File: config.mk
export PLATFORM = asap7
export DESIGN_NAME = trace_sink
export DESIGN_NICKNAME = d
export VERILOG_FILES = /design/src/rtl/trace_sink.sv
export SDC_FILE = /design/constraint.sdc
export NUM_CORES = 1
export LEC_CHECK = 0
export ABC_AREA = 0
export BUFFER_PORTS_ARGS = -buffer_cell BUFx2_ASAP7_75t_R
export CAP_MARGIN = 10
export CORE_ASPECT_RATIO = 0.7
export CORE_MARGIN = 2
export CORE_UTILIZATION = 60
export CORNER = WC
export DETAILED_ROUTE_END_ITERATION = 16
export HOLD_SLACK_MARGIN = 5.0
export PLACE_DENSITY = 0.9
export SLEW_MARGIN = 5
export SYNTH_ARGS = -nofsm -noshare
export SYNTH_HDL_FRONTEND = slang
export SYNTH_SLANG_ARGS = --single-unit
File: constraint.sdc
# times in ps, capacitances in fF
create_clock -name clock -period 4990 [get_ports clock]
set_input_delay 998 -clock clock [delete_from_list [all_inputs] [get_ports clock]]
set_output_delay 998 -clock clock [all_outputs]
set_load 1 [all_outputs]
File: src/rtl/trace_sink.sv
// Packet sink: filters frames by destination address, enforces the keep rules and keeps statistics.
// Define TRACE_SINK_BCAST_EN to also accept the broadcast destination address.
module trace_sink #(
  parameter int CNT_W  = 32,
  parameter int DROP_W = 16
) (
  input  logic              clock,
  input  logic              reset,
  input  logic              stream_valid,
  output logic              stream_ready,
  input  logic [63:0]       stream_bits_data,
  input  logic [7:0]        stream_bits_keep,
  input  logic              stream_bits_last,
  input  logic [47:0]       macAddr,
  input  logic [31:0]       length,
  input  logic              hold,
  output logic [CNT_W-1:0]  pkt_count,
  output logic [CNT_W-1:0]  byte_count,
  output logic [DROP_W-1:0] drop_count,
  output logic [15:0]       last_len,
  output logic              proto_err,
  output logic              done
);

  localparam int MAXW = (CNT_W > DROP_W) ? CNT_W : DROP_W;
  localparam int TW   = ((MAXW > 32) ? MAXW : 32) + 1;

  typedef enum logic [1:0] {IDLE, BODY, DROP} state_e;

  state_e              state_q, state_d;
  logic                started_q;
  logic                ready_q;
  logic [15:0]         acc_q, acc_d;
  logic [CNT_W-1:0]    pkt_q, pkt_d;
  logic [CNT_W-1:0]    byte_q, byte_d;
  logic [DROP_W-1:0]   drop_q, drop_d;
  logic [15:0]         lastLen_q, lastLen_d;
  logic                err_q, err_d;
  logic                done_q, done_d;

  logic                handshake;
  logic [3:0]          beatBytes;
  logic                keepContig;
  logic                beatViol;
  logic                destMatch;
  logic [16:0]         accSum;
  logic [15:0]         accBeat;
  logic [CNT_W:0]      byteSum;
  logic [TW-1:0]       total;
  logic                commitAcc;
  logic                commitDrop;
  logic                unusedData;

  assign handshake  = stream_valid && ready_q;
  assign beatBytes  = 4'($countones(stream_bits_keep));
  // Contiguous from bit 0 means keep+1 is a power of two.
  assign keepContig = (stream_bits_keep != 8'd0) &&
                      ((stream_bits_keep & (stream_bits_keep + 8'd1)) == 8'd0);
  assign beatViol   = stream_bits_last ? !keepContig : (stream_bits_keep != 8'hFF);
  assign unusedData = ^stream_bits_data[63:48];

`ifdef TRACE_SINK_BCAST_EN
  assign destMatch = (stream_bits_data[47:0] == macAddr) ||
                     (stream_bits_data[47:0] == 48'hFFFF_FFFF_FFFF);
`else
  assign destMatch = (stream_bits_data[47:0] == macAddr);
`endif

  assign accSum  = {1'b0, acc_q} + 17'(beatBytes);
  assign accBeat = accSum[16] ? 16'hFFFF : accSum[15:0];
  assign byteSum = {1'b0, byte_q} + (CNT_W+1)'(accBeat);

  always_comb begin
    state_d    = state_q;
    acc_d      = acc_q;
    pkt_d      = pkt_q;
    byte_d     = byte_q;
    drop_d     = drop_q;
    lastLen_d  = lastLen_q;
    err_d      = err_q;
    commitAcc  = 1'b0;
    commitDrop = 1'b0;

    if (handshake) begin
      if (beatViol) err_d = 1'b1;
      case (state_q)
        IDLE: begin
          if (stream_bits_last) begin
            commitAcc  = destMatch && !beatViol;
            commitDrop = !(destMatch && !beatViol);
          end else begin
            state_d = (destMatch && !beatViol) ? BODY : DROP;
          end
        end
        BODY: begin
          if (stream_bits_last) begin
            commitAcc  = !beatViol;
            commitDrop = beatViol;
          end else if (beatViol) begin
            state_d = DROP;
          end
        end
        DROP: begin
          if (stream_bits_last) commitDrop = 1'b1;
        end
        default: state_d = IDLE;
      endcase

      if (stream_bits_last) begin
        state_d = IDLE;
        acc_d   = 16'd0;
      end else begin
        acc_d = accBeat;
      end
    end

    if (commitAcc) begin
      pkt_d     = (pkt_q == '1) ? pkt_q : pkt_q + CNT_W'(1);
      byte_d    = byteSum[CNT_W] ? '1 : byteSum[CNT_W-1:0];
      lastLen_d = accBeat;
    end
    if (commitDrop) begin
      drop_d = (drop_q == '1) ? drop_q : drop_q + DROP_W'(1);
    end

    // Use next-state counts so done rises together with the final commit.
    total  = TW'(pkt_d) + TW'(drop_d);
    done_d = done_q || ((length != 32'd0) && (total >= TW'(length)));
  end

  always_ff @(posedge clock or negedge reset) begin
    if (!reset) begin
      state_q   <= IDLE;
      started_q <= 1'b0;
      ready_q   <= 1'b0;
      acc_q     <= 16'd0;
      pkt_q     <= '0;
      byte_q    <= '0;
      drop_q    <= '0;
      lastLen_q <= 16'd0;
      err_q     <= 1'b0;
      done_q    <= 1'b0;
    end else begin
      state_q   <= state_d;
      started_q <= 1'b1;
      ready_q   <= started_q && !hold;
      acc_q     <= acc_d;
      pkt_q     <= pkt_d;
      byte_q    <= byte_d;
      drop_q    <= drop_d;
      lastLen_q <= lastLen_d;
      err_q     <= err_d;
      done_q    <= done_d;
    end
  end

  assign stream_ready = ready_q;
  assign pkt_count    = pkt_q;
  assign byte_count   = byte_q;
  assign drop_count   = drop_q;
  assign last_len     = lastLen_q;
  assign proto_err    = err_q;
  assign done         = done_q;

endmodule

==> run_results.csv, run 1 <==
group,metric,value,unit
detailed_routing,drt_iter0_drc,350,
min_path,min_path_type,"register to register",
worst_setup_path,critical_path_arrival,2468,ps
timing,finalSetupViolCount,0,
detailed_routing,vias_per_cell,7.86,
detailed_routing,m4WireLength,714,um
flow_run,maxCapViolCount,0,
logic_synthesis,ys_warn_count,1,
worst_setup_path,crit_slowest_cell,"FAx1",
clocking,cts.clk_slew.worst_paths,21,ps
clocking,cts-buffers-inserted,17,
floorplan,die_area,421,um2
detailed_routing,wl_m3,1780,um
logic_synthesis,ys_types,56,
global_routing,grt_pass1_vias,11800,
detailed_routing,wl_m2,1340,um
detailed_routing,routed_wl,3940,um
clocking,root_buffer,"BUFx4",
logic_synthesis,async_flop_share,1.00,
finish,design_area,190,um2
global_routing,grt_max_degree,74,
worst_setup_path,critPathBufInv,5,
logic_synthesis,yosysMostFrequentCell,"INVx1",
finish,fillCellCount,1358,
floorplan,fp.dieW,23.7,um
timing,rsz0062_at_grt,"false",
global_routing,overflow,0,
detailed_routing,remaining_drc_errors,0,
timing,period_minus_slack,2384,ps
worst_setup_path,crit_family,"adder cells",
logic_synthesis,avgSynthCellArea,0.135,um2
finish,seqCellArea,44.7,um2
logic_synthesis,synth_top_area_frac,0.275,
clocking,cts_buffer_depth,2,
worst_setup_path,required,5073,ps
power_and_ir_drop,peakVddDrop,0.000255,V
worst_setup_path,rrSetupSlack,3537,ps
worst_setup_path,r2r_cells,25,
finish,layout-drive-gt1-share,0.426,
place,placed_area,185,um2
min_path,holdCritStartpoint,"started_q",
detailed_routing,drtAntennaViolNets,0,
finish,nets,1710,
floorplan,core_area,265,um2
worst_setup_path,rr_startpoint,"acc_q[0]",
clocking,postCtsSetupBuffers,0,
timing,whs,75.2,ps
run_status,outcome,"finished clean",
worst_setup_path,slowest_delay,127,ps
detailed_routing,dr_total_vias,13000,
worst_setup_path,path_common_cell,"FAx1",
clocking,postCtsHoldBufs,0,
floorplan,pin_count,256,
clocking,ctsResizeCount,0,
timing,drv_slew,0,
clocking,cts_tree,"done",
worst_setup_path,cp-end-kind,"register",
place,dp_hpwl,3270,um
logic_synthesis,netlist_area,163,um2
worst_setup_path,critPathKind,"input port to register",
logic_synthesis,synthCells,1207,
floorplan,rows,50,
worst_setup_path,worstPathMaxFanout,8,
min_path,hold-path-endpoint,"stream_ready",
detailed_routing,route.detailed.wl_per_inst,2.38,um
timing,tns,0,ps
timing,final-hold-violation-count,0,
timing,worst_pin_slew,254,ps
place,gp_congestion,0.624,
power_and_ir_drop,p_per_area,373,nW/um2
logic_synthesis,yosysSeqAreaShare,0.275,
power_and_ir_drop,p_leak,2290,nW
clocking,ctsHtreeMaxLevel,4,
timing,fmax,419,MHz
detailed_routing,dr.pass1.iters,4,
logic_synthesis,ys_ff_latch,118,
clocking,cts_num_sinks,118,
logic_synthesis,synthFlopType,"DFFASRHQNx1",
floorplan,chipHeight,17.8,um
place,portBuffers,239,
logic_synthesis,synth.top_cells.by_area,"DFFASRHQNx1 (27%), XNOR2x2 (9.5%), INVx1 (3.9%)",
worst_setup_path,crit_path_start_kind,"input port",
finish,syn2layout_area_growth,17.0,%
timing,period_share,0.478,
global_routing,grt_pass1_wl,6140,um
timing,fin_skew,9.18,ps
logic_synthesis,yosys-top-cells-count,"INVx1 (145), DFFASRHQNx1 (118), XNOR2x2 (96), OR3x1 (65), OA21x2 (62)",
finish,diodes,0,
finish,multiInputGateArea,108,um2
floorplan,start_util,0.615,
clocking,clk_latency,127,ps
global_routing,grt_use_total,0.111,
min_path,whs_path_depth,1,
timing,slew-limit-headroom,0.205,
logic_synthesis,yosys.area.top_type,"DFFASRHQNx1",
worst_setup_path,reg2reg_to,"byte_count[11]",
sequential cells by signal (all words and copies together), names as in the netlist:
| signal | flops |
|---|---|
| drop_count | 16 |
| started_q | 1 |
| stream_ready | 1 |
| byte_count | 32 |
| last_len | 16 |
| state_q | 2 |
| done | 1 |
| proto_err | 1 |
| pkt_count | 32 |
| acc_q | 16 |
logic make-up (layout without fill, tap and decap cells):
family	Yosys count	count (layout)	synth area share
AOI/OAI and AO/OA	299	299	0.231
and+or+nand+nor	408	408	0.247
adders and majority gates	35	35	0.0318
buffers and inverters	193	426	0.0618
xor gates and xnor gates	153	153	0.154
DFF	118	118	0.275
other	1	119	0.000269
worst max-delay path by stage:
stage	from	to	slack, ps	depth (start not counted)
floorplan	stream_bits_keep[1]	byte_count[11]	2616	28
global placement	stream_bits_keep[1]	byte_count[11]	2514	27
detailed placement	stream_bits_keep[1]	byte_count[11]	2492	27
CTS	stream_bits_keep[1]	byte_count[11]	2613	27
global route	stream_bits_keep[1]	byte_count[2]	2550	27
finish	stream_bits_keep[1]	byte_count[11]	2606	27
metrics by stage:
stage	utilization	std cells	setup slack [ps]	power, W
floorplan	-	1325	2616	0.0000423
global placement	0.700	1626	2514	0.0000462
detailed placement	0.700	1626	2492	0.0000466
CTS	0.720	1658	2613	0.0000712
global route	0.720	1658	2550	0.0000733
finish	0.720	1658	2606	0.0000711
cell type report:
| type | count | share of cell area |
|---|---|---|
| clock buffers | 23 | 0.0230 |
| flip-flops and latches | 118 | 0.235 |
| tie cells | 119 | 0.0273 |
| well taps | 100 | 0.0153 |
| clock inverters | 9 | 0.00413 |
| multi-input cells | 895 | 0.567 |
| repair buffers | 243 | 0.0933 |
| inverters | 151 | 0.0351 |
routing by layer:
| layer | part of all wire | up-vias | global-route usage |
|---|---|---|---|
| M1 | - | 4757 | - |
| M2 | 0.34 | 7044 | 0.250 |
| M3 | 0.45 | 1090 | 0.207 |
| M4 | 0.18 | 136 | 0.0662 |
| M5 | 0.024 | 3 | 0.0202 |
| M6 | 0.00076 | 0 | 0 |
| M7 | 0 | - | 0 |
where the power goes:
part / switching [W] / internal (W) / leakage, nW
Clock: 0.00000970 / 0.0000148 / 102
Sequential: 0.00000125 / 0.0000159 / 259
Combinational: 0.0000142 / 0.0000130 / 1930
Total: 0.0000252 / 0.0000437 / 2290
cell usage in the layout (no fill, tap or decap), types with 6 or more instances in the layout:
| cell | n |
|---|---|
| BUFx2 | 242 |
| AO22x1 | 9 |
| AO21x1 | 47 |
| AO31x2 | 11 |
| OR4x1 | 39 |
| AND2x2 | 55 |
| DFFASRHQNx1 | 118 |
| NAND3x1 | 9 |
| MAJx2 | 27 |
| TIEHIx1 | 119 |
| AO221x1 | 12 |
| XOR2x2 | 25 |
| FAx1 | 8 |
| XNOR2x2 | 96 |
| XNOR2x1 | 32 |
| OA22x2 | 7 |
| NAND2x1 | 56 |
| OAI21x1 | 27 |
| AOI22x1 | 15 |
| OA211x2 | 19 |
| NOR3x1 | 6 |
| AND4x1 | 28 |
| OR5x1 | 15 |
| BUFx10 | 18 |
| AOI21x1 | 31 |
| AND3x1 | 24 |
| INVx1 | 145 |
| NOR2x1 | 40 |
| AO32x1 | 9 |
| OA21x2 | 62 |
| AOI211x1 | 7 |
| OR2x2 | 46 |
| OAI22x1 | 21 |
| INVx2 | 6 |
| OR3x1 | 65 |
| AND5x1 | 9 |
Power figures use the tool's default switching activity.
==> run 2, diff against run 1 <==
--- a/config.mk
+++ b/config.mk
@@ -10,11 +10,11 @@
 export CAP_MARGIN = 10
 export CORE_ASPECT_RATIO = 0.7
 export CORE_MARGIN = 2
-export CORE_UTILIZATION = 60
+export CORE_UTILIZATION = 57
 export CORNER = WC
 export DETAILED_ROUTE_END_ITERATION = 16
 export HOLD_SLACK_MARGIN = 5.0
-export PLACE_DENSITY = 0.9
+export PLACE_DENSITY = 0.86
 export SLEW_MARGIN = 5
 export SYNTH_ARGS = -nofsm -noshare
 export SYNTH_HDL_FRONTEND = slang
==> constraint.sdc (replaced) <==
# times in ps, capacitances in fF
create_clock -name clock -period 2260 [get_ports clock]
set_input_delay 452 -clock clock [delete_from_list [all_inputs] [get_ports clock]]
set_output_delay 452 -clock clock [all_outputs]
set_load 1 [all_outputs]
==> run_results.csv, run 2 (synthesized netlist as in run 1, its figures left out) <==
group,metric,value,unit
place,dp_hpwl,3320,um
flow_run,maxCapViolCount,0,
worst_setup_path,slowest_delay,136,ps
detailed_routing,drt_iter0_drc,338,
clocking,cts_tree,"done",
timing,tns,0,ps
timing,finalSetupViolCount,0,
timing,rsz0062_at_grt,"false",
detailed_routing,routed_wl,4010,um
timing,final-hold-violation-count,0,
floorplan,chipHeight,18.1,um
floorplan,fp.dieW,24.2,um
detailed_routing,remaining_drc_errors,0,
worst_setup_path,worstPathMaxFanout,8,
worst_setup_path,crit_slowest_cell,"FAx1",
run_status,outcome,"finished clean",
worst_setup_path,crit_path_start_kind,"input port",
min_path,min_path_type,"register to register",
finish,diodes,0,
detailed_routing,dr_total_vias,12900,
place,portBuffers,239,
finish,nets,1710,
timing,worst_pin_slew,217,ps
place,gp_congestion,0.629,
finish,design_area,191,um2
timing,fin_skew,9.02,ps
floorplan,pin_count,256,
detailed_routing,drtAntennaViolNets,0,
global_routing,grt_max_degree,65,
power_and_ir_drop,p_leak,2290,nW
timing,whs,72.6,ps
detailed_routing,dr.pass1.iters,4,
clocking,postCtsHoldBufs,0,
timing,slew-limit-headroom,0.322,
clocking,ctsHtreeMaxLevel,4,
global_routing,grt_use_total,0.109,
clocking,cts_num_sinks,118,
power_and_ir_drop,p_per_area,816,nW/um2
worst_setup_path,required,2339,ps
floorplan,rows,51,
floorplan,core_area,277,um2
floorplan,die_area,439,um2
global_routing,grt_pass1_vias,11700,
detailed_routing,route.detailed.wl_per_inst,2.42,um
clocking,cts-buffers-inserted,17,
finish,seqCellArea,44.7,um2
clocking,clk_latency,126,ps
timing,period_minus_slack,1863,ps
power_and_ir_drop,peakVddDrop,0.000557,V
finish,layout-drive-gt1-share,0.426,
floorplan,start_util,0.587,
finish,syn2layout_area_growth,17.1,%
clocking,ctsResizeCount,0,
worst_setup_path,critPathKind,"input port to register",
timing,period_share,0.824,
place,placed_area,185,um2
detailed_routing,vias_per_cell,7.80,
clocking,postCtsSetupBuffers,0,
global_routing,overflow,0,
worst_setup_path,critical_path_arrival,1942,ps
clocking,cts_buffer_depth,2,
finish,fin_util,0.687,
global_routing,grt_pass1_wl,6170,um
timing,fmax,537,MHz
timing,drv_slew,0,
finish,fillCellCount,1437,
clocking,cts.clk_slew.worst_paths,22,ps
clocking,root_buffer,"BUFx4",
worst_setup_path,path_common_cell,"FAx1",
worst_setup_path,cp-end-kind,"register",
finish,layout_common_cells,"BUFx2 (241), INVx1 (145), TIEHIx1 (119)",
finish,final_common_cell,"BUFx2",
finish,multiInputGateArea,108,um2
-- run 2: cell type report --
type                            count  area share
Clock buffer                       23      0.0235
Clock inverter                      9     0.00405
Inverter                          151      0.0351
Multi-Input combinational cell    895       0.566
Sequential cell                   118       0.235
Tap cell                          102      0.0156
Tie cell                          119      0.0273
Timing Repair Buffer              243      0.0934
-- run 2: worst max-delay path, delay by kind of cell --
family | cells | cell delay, ps
buffers and inverters | 5 | 190
and+or+nand+nor | 4 | 191
AOI/OAI and AO/OA | 10 | 474
adders and majority gates | 8 | 628
-- run 2: metal layers --
layer,wire length [um],track usage,part of all wire,vias up
M7,0,0,0,-
M6,0,0,0,0
M5,126,0.0232,0.031,0
M4,715,0.0644,0.18,141
M3,1800,0.206,0.45,1097
M2,1370,0.240,0.34,6950
M1,-,-,-,4754
-- run 2: metrics by stage --
step	power, W	setup slack [ps]	std cells
floorplan	0.0000910	432	1325
global placement	0.0000995	336	1628
detailed placement	0.000100	298	1628
CTS	0.000156	406	1660
global route	0.000161	342	1660
finish	0.000156	397	1660
-- run 2: worst paths after layout --
path | startpoint | end | slack [ps] | cells past startpoint
setup / recovery | stream_bits_keep[3] | byte_count[2] | 397 | 27
hold / removal | started_q | stream_ready | 73 | 1
setup reg to reg | acc_q[0] | byte_count[2] | 789 | 25
hold reg to reg | started_q | stream_ready | 73 | 1
max in group asynchronous | reset | drop_count[14] | 1689 | 2
min in group asynchronous | reset | started_q | 349 | 1
-- run 2: report_power, final --
part           internal, W  switching (W)  total [W]
registers        0.0000350     0.00000284  0.0000381
clock network    0.0000334      0.0000217  0.0000552
logic            0.0000288      0.0000316  0.0000623
==> run 3, diff against run 2 <==
--- a/config.mk
+++ b/config.mk
@@ -10,11 +10,11 @@
 export CAP_MARGIN = 10
 export CORE_ASPECT_RATIO = 0.7
 export CORE_MARGIN = 2
-export CORE_UTILIZATION = 57
+export CORE_UTILIZATION = 52
 export CORNER = WC
 export DETAILED_ROUTE_END_ITERATION = 16
 export HOLD_SLACK_MARGIN = 5.0
-export PLACE_DENSITY = 0.86
+export PLACE_DENSITY = 0.83
 export SLEW_MARGIN = 5
 export SYNTH_ARGS = -nofsm -noshare
 export SYNTH_HDL_FRONTEND = slang
==> constraint.sdc (replaced) <==
# times in ps, capacitances in fF
create_clock -name clock -period 1550 [get_ports clock]
set_input_delay 310 -clock clock [delete_from_list [all_inputs] [get_ports clock]]
set_output_delay 310 -clock clock [all_outputs]
set_load 1 [all_outputs]
==> run_results.csv, run 3 (synthesized netlist as in run 1, its figures left out) <==
group,metric,value,unit
floorplan,die_area,473,um2
global_routing,grt_use_total,0.102,
power_and_ir_drop,pwr-share-clk,0.343,
finish,diodes,0,
clocking,cts_tree,"done",
timing,worst_pin_slew,301,ps
floorplan,pin_count,256,
clocking,postCtsHoldBufs,0,
detailed_routing,route.detailed.wl_per_inst,2.34,um
power_and_ir_drop,netSwitchingPower,0.0000822,W
clocking,ctsHtreeMaxLevel,4,
finish,layout_common_cells,"BUFx2 (305), INVx1 (144), TIEHIx1 (119)",
flow_run,maxCapViolCount,0,
worst_setup_path,required,1658,ps
clocking,ctsResizeCount,0,
global_routing,overflow,0,
worst_setup_path,cp-end-kind,"register",
detailed_routing,dr.pass1.iters,4,
floorplan,chipHeight,18.8,um
place,dp_worst_setup_slack,-157,ps
place,portBuffers,239,
min_path,min_path_type,"register to register",
timing,fin_skew,8.20,ps
place,gp_congestion,0.604,
power_and_ir_drop,netSwitchingFraction,0.346,
finish,syn2layout_area_growth,20.7,%
detailed_routing,vias_per_cell,7.54,
place,dp_hpwl,3380,um
global_routing,grt_pass1_wl,6240,um
finish,nets,1779,
worst_setup_path,worstPathMaxFanout,8,
finish,layout-drive-gt1-share,0.453,
global_routing,grt_pass1_vias,12000,
timing,tns,0,ps
floorplan,fp.dieW,25.1,um
clocking,clk_latency,127,ps
timing,final-hold-violation-count,0,
detailed_routing,drt_iter0_drc,224,
worst_setup_path,slowest_delay,85,ps
detailed_routing,remaining_drc_errors,0,
detailed_routing,drtAntennaViolNets,0,
finish,seqCellArea,44.7,um2
worst_setup_path,crit_slowest_cell,"FAx1",
min_path,holdCritStartpoint,"started_q",
clocking,cts_num_sinks,118,
timing,slew-limit-headroom,0.0588,
place,dpl.cell_count,1701,
worst_setup_path,critPathKind,"input port to register",
power_and_ir_drop,seqPwrFrac,0.233,
detailed_routing,dr_total_vias,13100,
power_and_ir_drop,intPower,0.000153,W
worst_setup_path,rrSetupSlack,236,ps
worst_setup_path,reg2reg_to,"byte_count[24]",
floorplan,core_area,307,um2
finish,final_cells,1735,
worst_setup_path,r2r_cells,26,
clocking,root_buffer,"BUFx4",
detailed_routing,routed_wl,4070,um
clocking,cts-buffers-inserted,17,
floorplan,start_util,0.530,
finish,multiInputGateArea,108,um2
worst_setup_path,critical_path_arrival,1634,ps
finish,final_common_cell,"BUFx2",
timing,drv_slew,0,
floorplan,rows,54,
run_status,outcome,"finished clean",
finish,fillCellCount,1639,
timing,fin_ws,24.3,ps
finish,fin_util,0.640,
worst_setup_path,crit_path_start_kind,"input port",
clocking,cts_buffer_depth,2,
power_and_ir_drop,peakVddDrop,0.000837,V
timing,finalSetupViolCount,0,
timing,period_minus_slack,1526,ps
power_and_ir_drop,power.share.combinational,0.423,
timing,period_share,0.984,
worst_setup_path,rr_startpoint,"acc_q[0]",
clocking,cts.clk_slew.worst_paths,21,ps
min_path,hold-path-endpoint,"stream_ready",
min_path,whs_path_depth,1,
worst_setup_path,path_common_cell,"FAx1",
global_routing,grt_max_degree,76,
power_and_ir_drop,p_leak,2410,nW
timing,fmax,655,MHz
power_and_ir_drop,p_per_area,1210,nW/um2
run 3: power groups by stage:
stage          registers [W]  clock network [W]  logic (W)
2_1_floorplan      0.0000552                  0  0.0000784
3_3_place_gp       0.0000563                  0  0.0000985
3_5_place_dp       0.0000564                  0   0.000100
4_1_cts            0.0000553          0.0000823   0.000101
5_1_grt            0.0000556          0.0000852   0.000105
6_report           0.0000554          0.0000817   0.000101
run 3: worst max path at each step:
| stage | end | cells past startpoint | from | slack, ps |
|---|---|---|---|---|
| after floorplan | byte_count[11] | 28 | stream_bits_keep[3] | -114 |
| after global placement | byte_count[29] | 28 | stream_bits_keep[3] | -138 |
| after detailed placement | byte_count[31] | 29 | stream_bits_keep[3] | -157 |
| after CTS | byte_count[24] | 29 | stream_bits_keep[0] | 7 |
| after global routing | byte_count[24] | 29 | stream_bits_keep[0] | -1 |
| final | byte_count[24] | 29 | stream_bits_keep[0] | 24 |
run 3: final cells by class:
| cell class | count | area share |
|---|---|---|
| clock buffers | 27 | 0.0251 |
| flip-flops and latches | 118 | 0.228 |
| clock inverters | 5 | 0.00193 |
| well taps | 108 | 0.0160 |
| multi-input cells | 895 | 0.551 |
| inverters | 151 | 0.0344 |
| tie cells | 119 | 0.0265 |
| repair buffers | 312 | 0.118 |
run 3: critical path, delay by kind of cell:
| kind | cells | cell delay [ps] |
|---|---|---|
| compound gates | 9 | 420 |
| buf+inv | 5 | 159 |
| fa+ha+maj | 8 | 457 |
| simple gates | 7 | 283 |
run 3: layer usage:
layer | share of wire | vias up | wire length (um) | GRT usage
M4 | 0.15 | 159 | 622 | 0.0549
M6 | 0 | 0 | 0 | 0
M5 | 0.051 | 0 | 207 | 0.0304
M2 | 0.36 | 7070 | 1460 | 0.228
M3 | 0.44 | 960 | 1780 | 0.187
M1 | - | 4894 | - | -
M7 | 0 | - | 0 | 0
run 3: through the flow:
step,area [um2],hold slack (ps),power (W)
after detailed placement,191,74.8,0.000157
final,196,73.9,0.000238
after CTS,196,74.7,0.000238
after global routing,196,79.5,0.000246
after global placement,191,73.3,0.000155
after floorplan,169,71.2,0.000134
run 3: timing repair:
action | in CTS | in global routing
setup buffers | 1 | 1
pin swaps | 1 | 4
setup endpoints to repair | 29 | 27
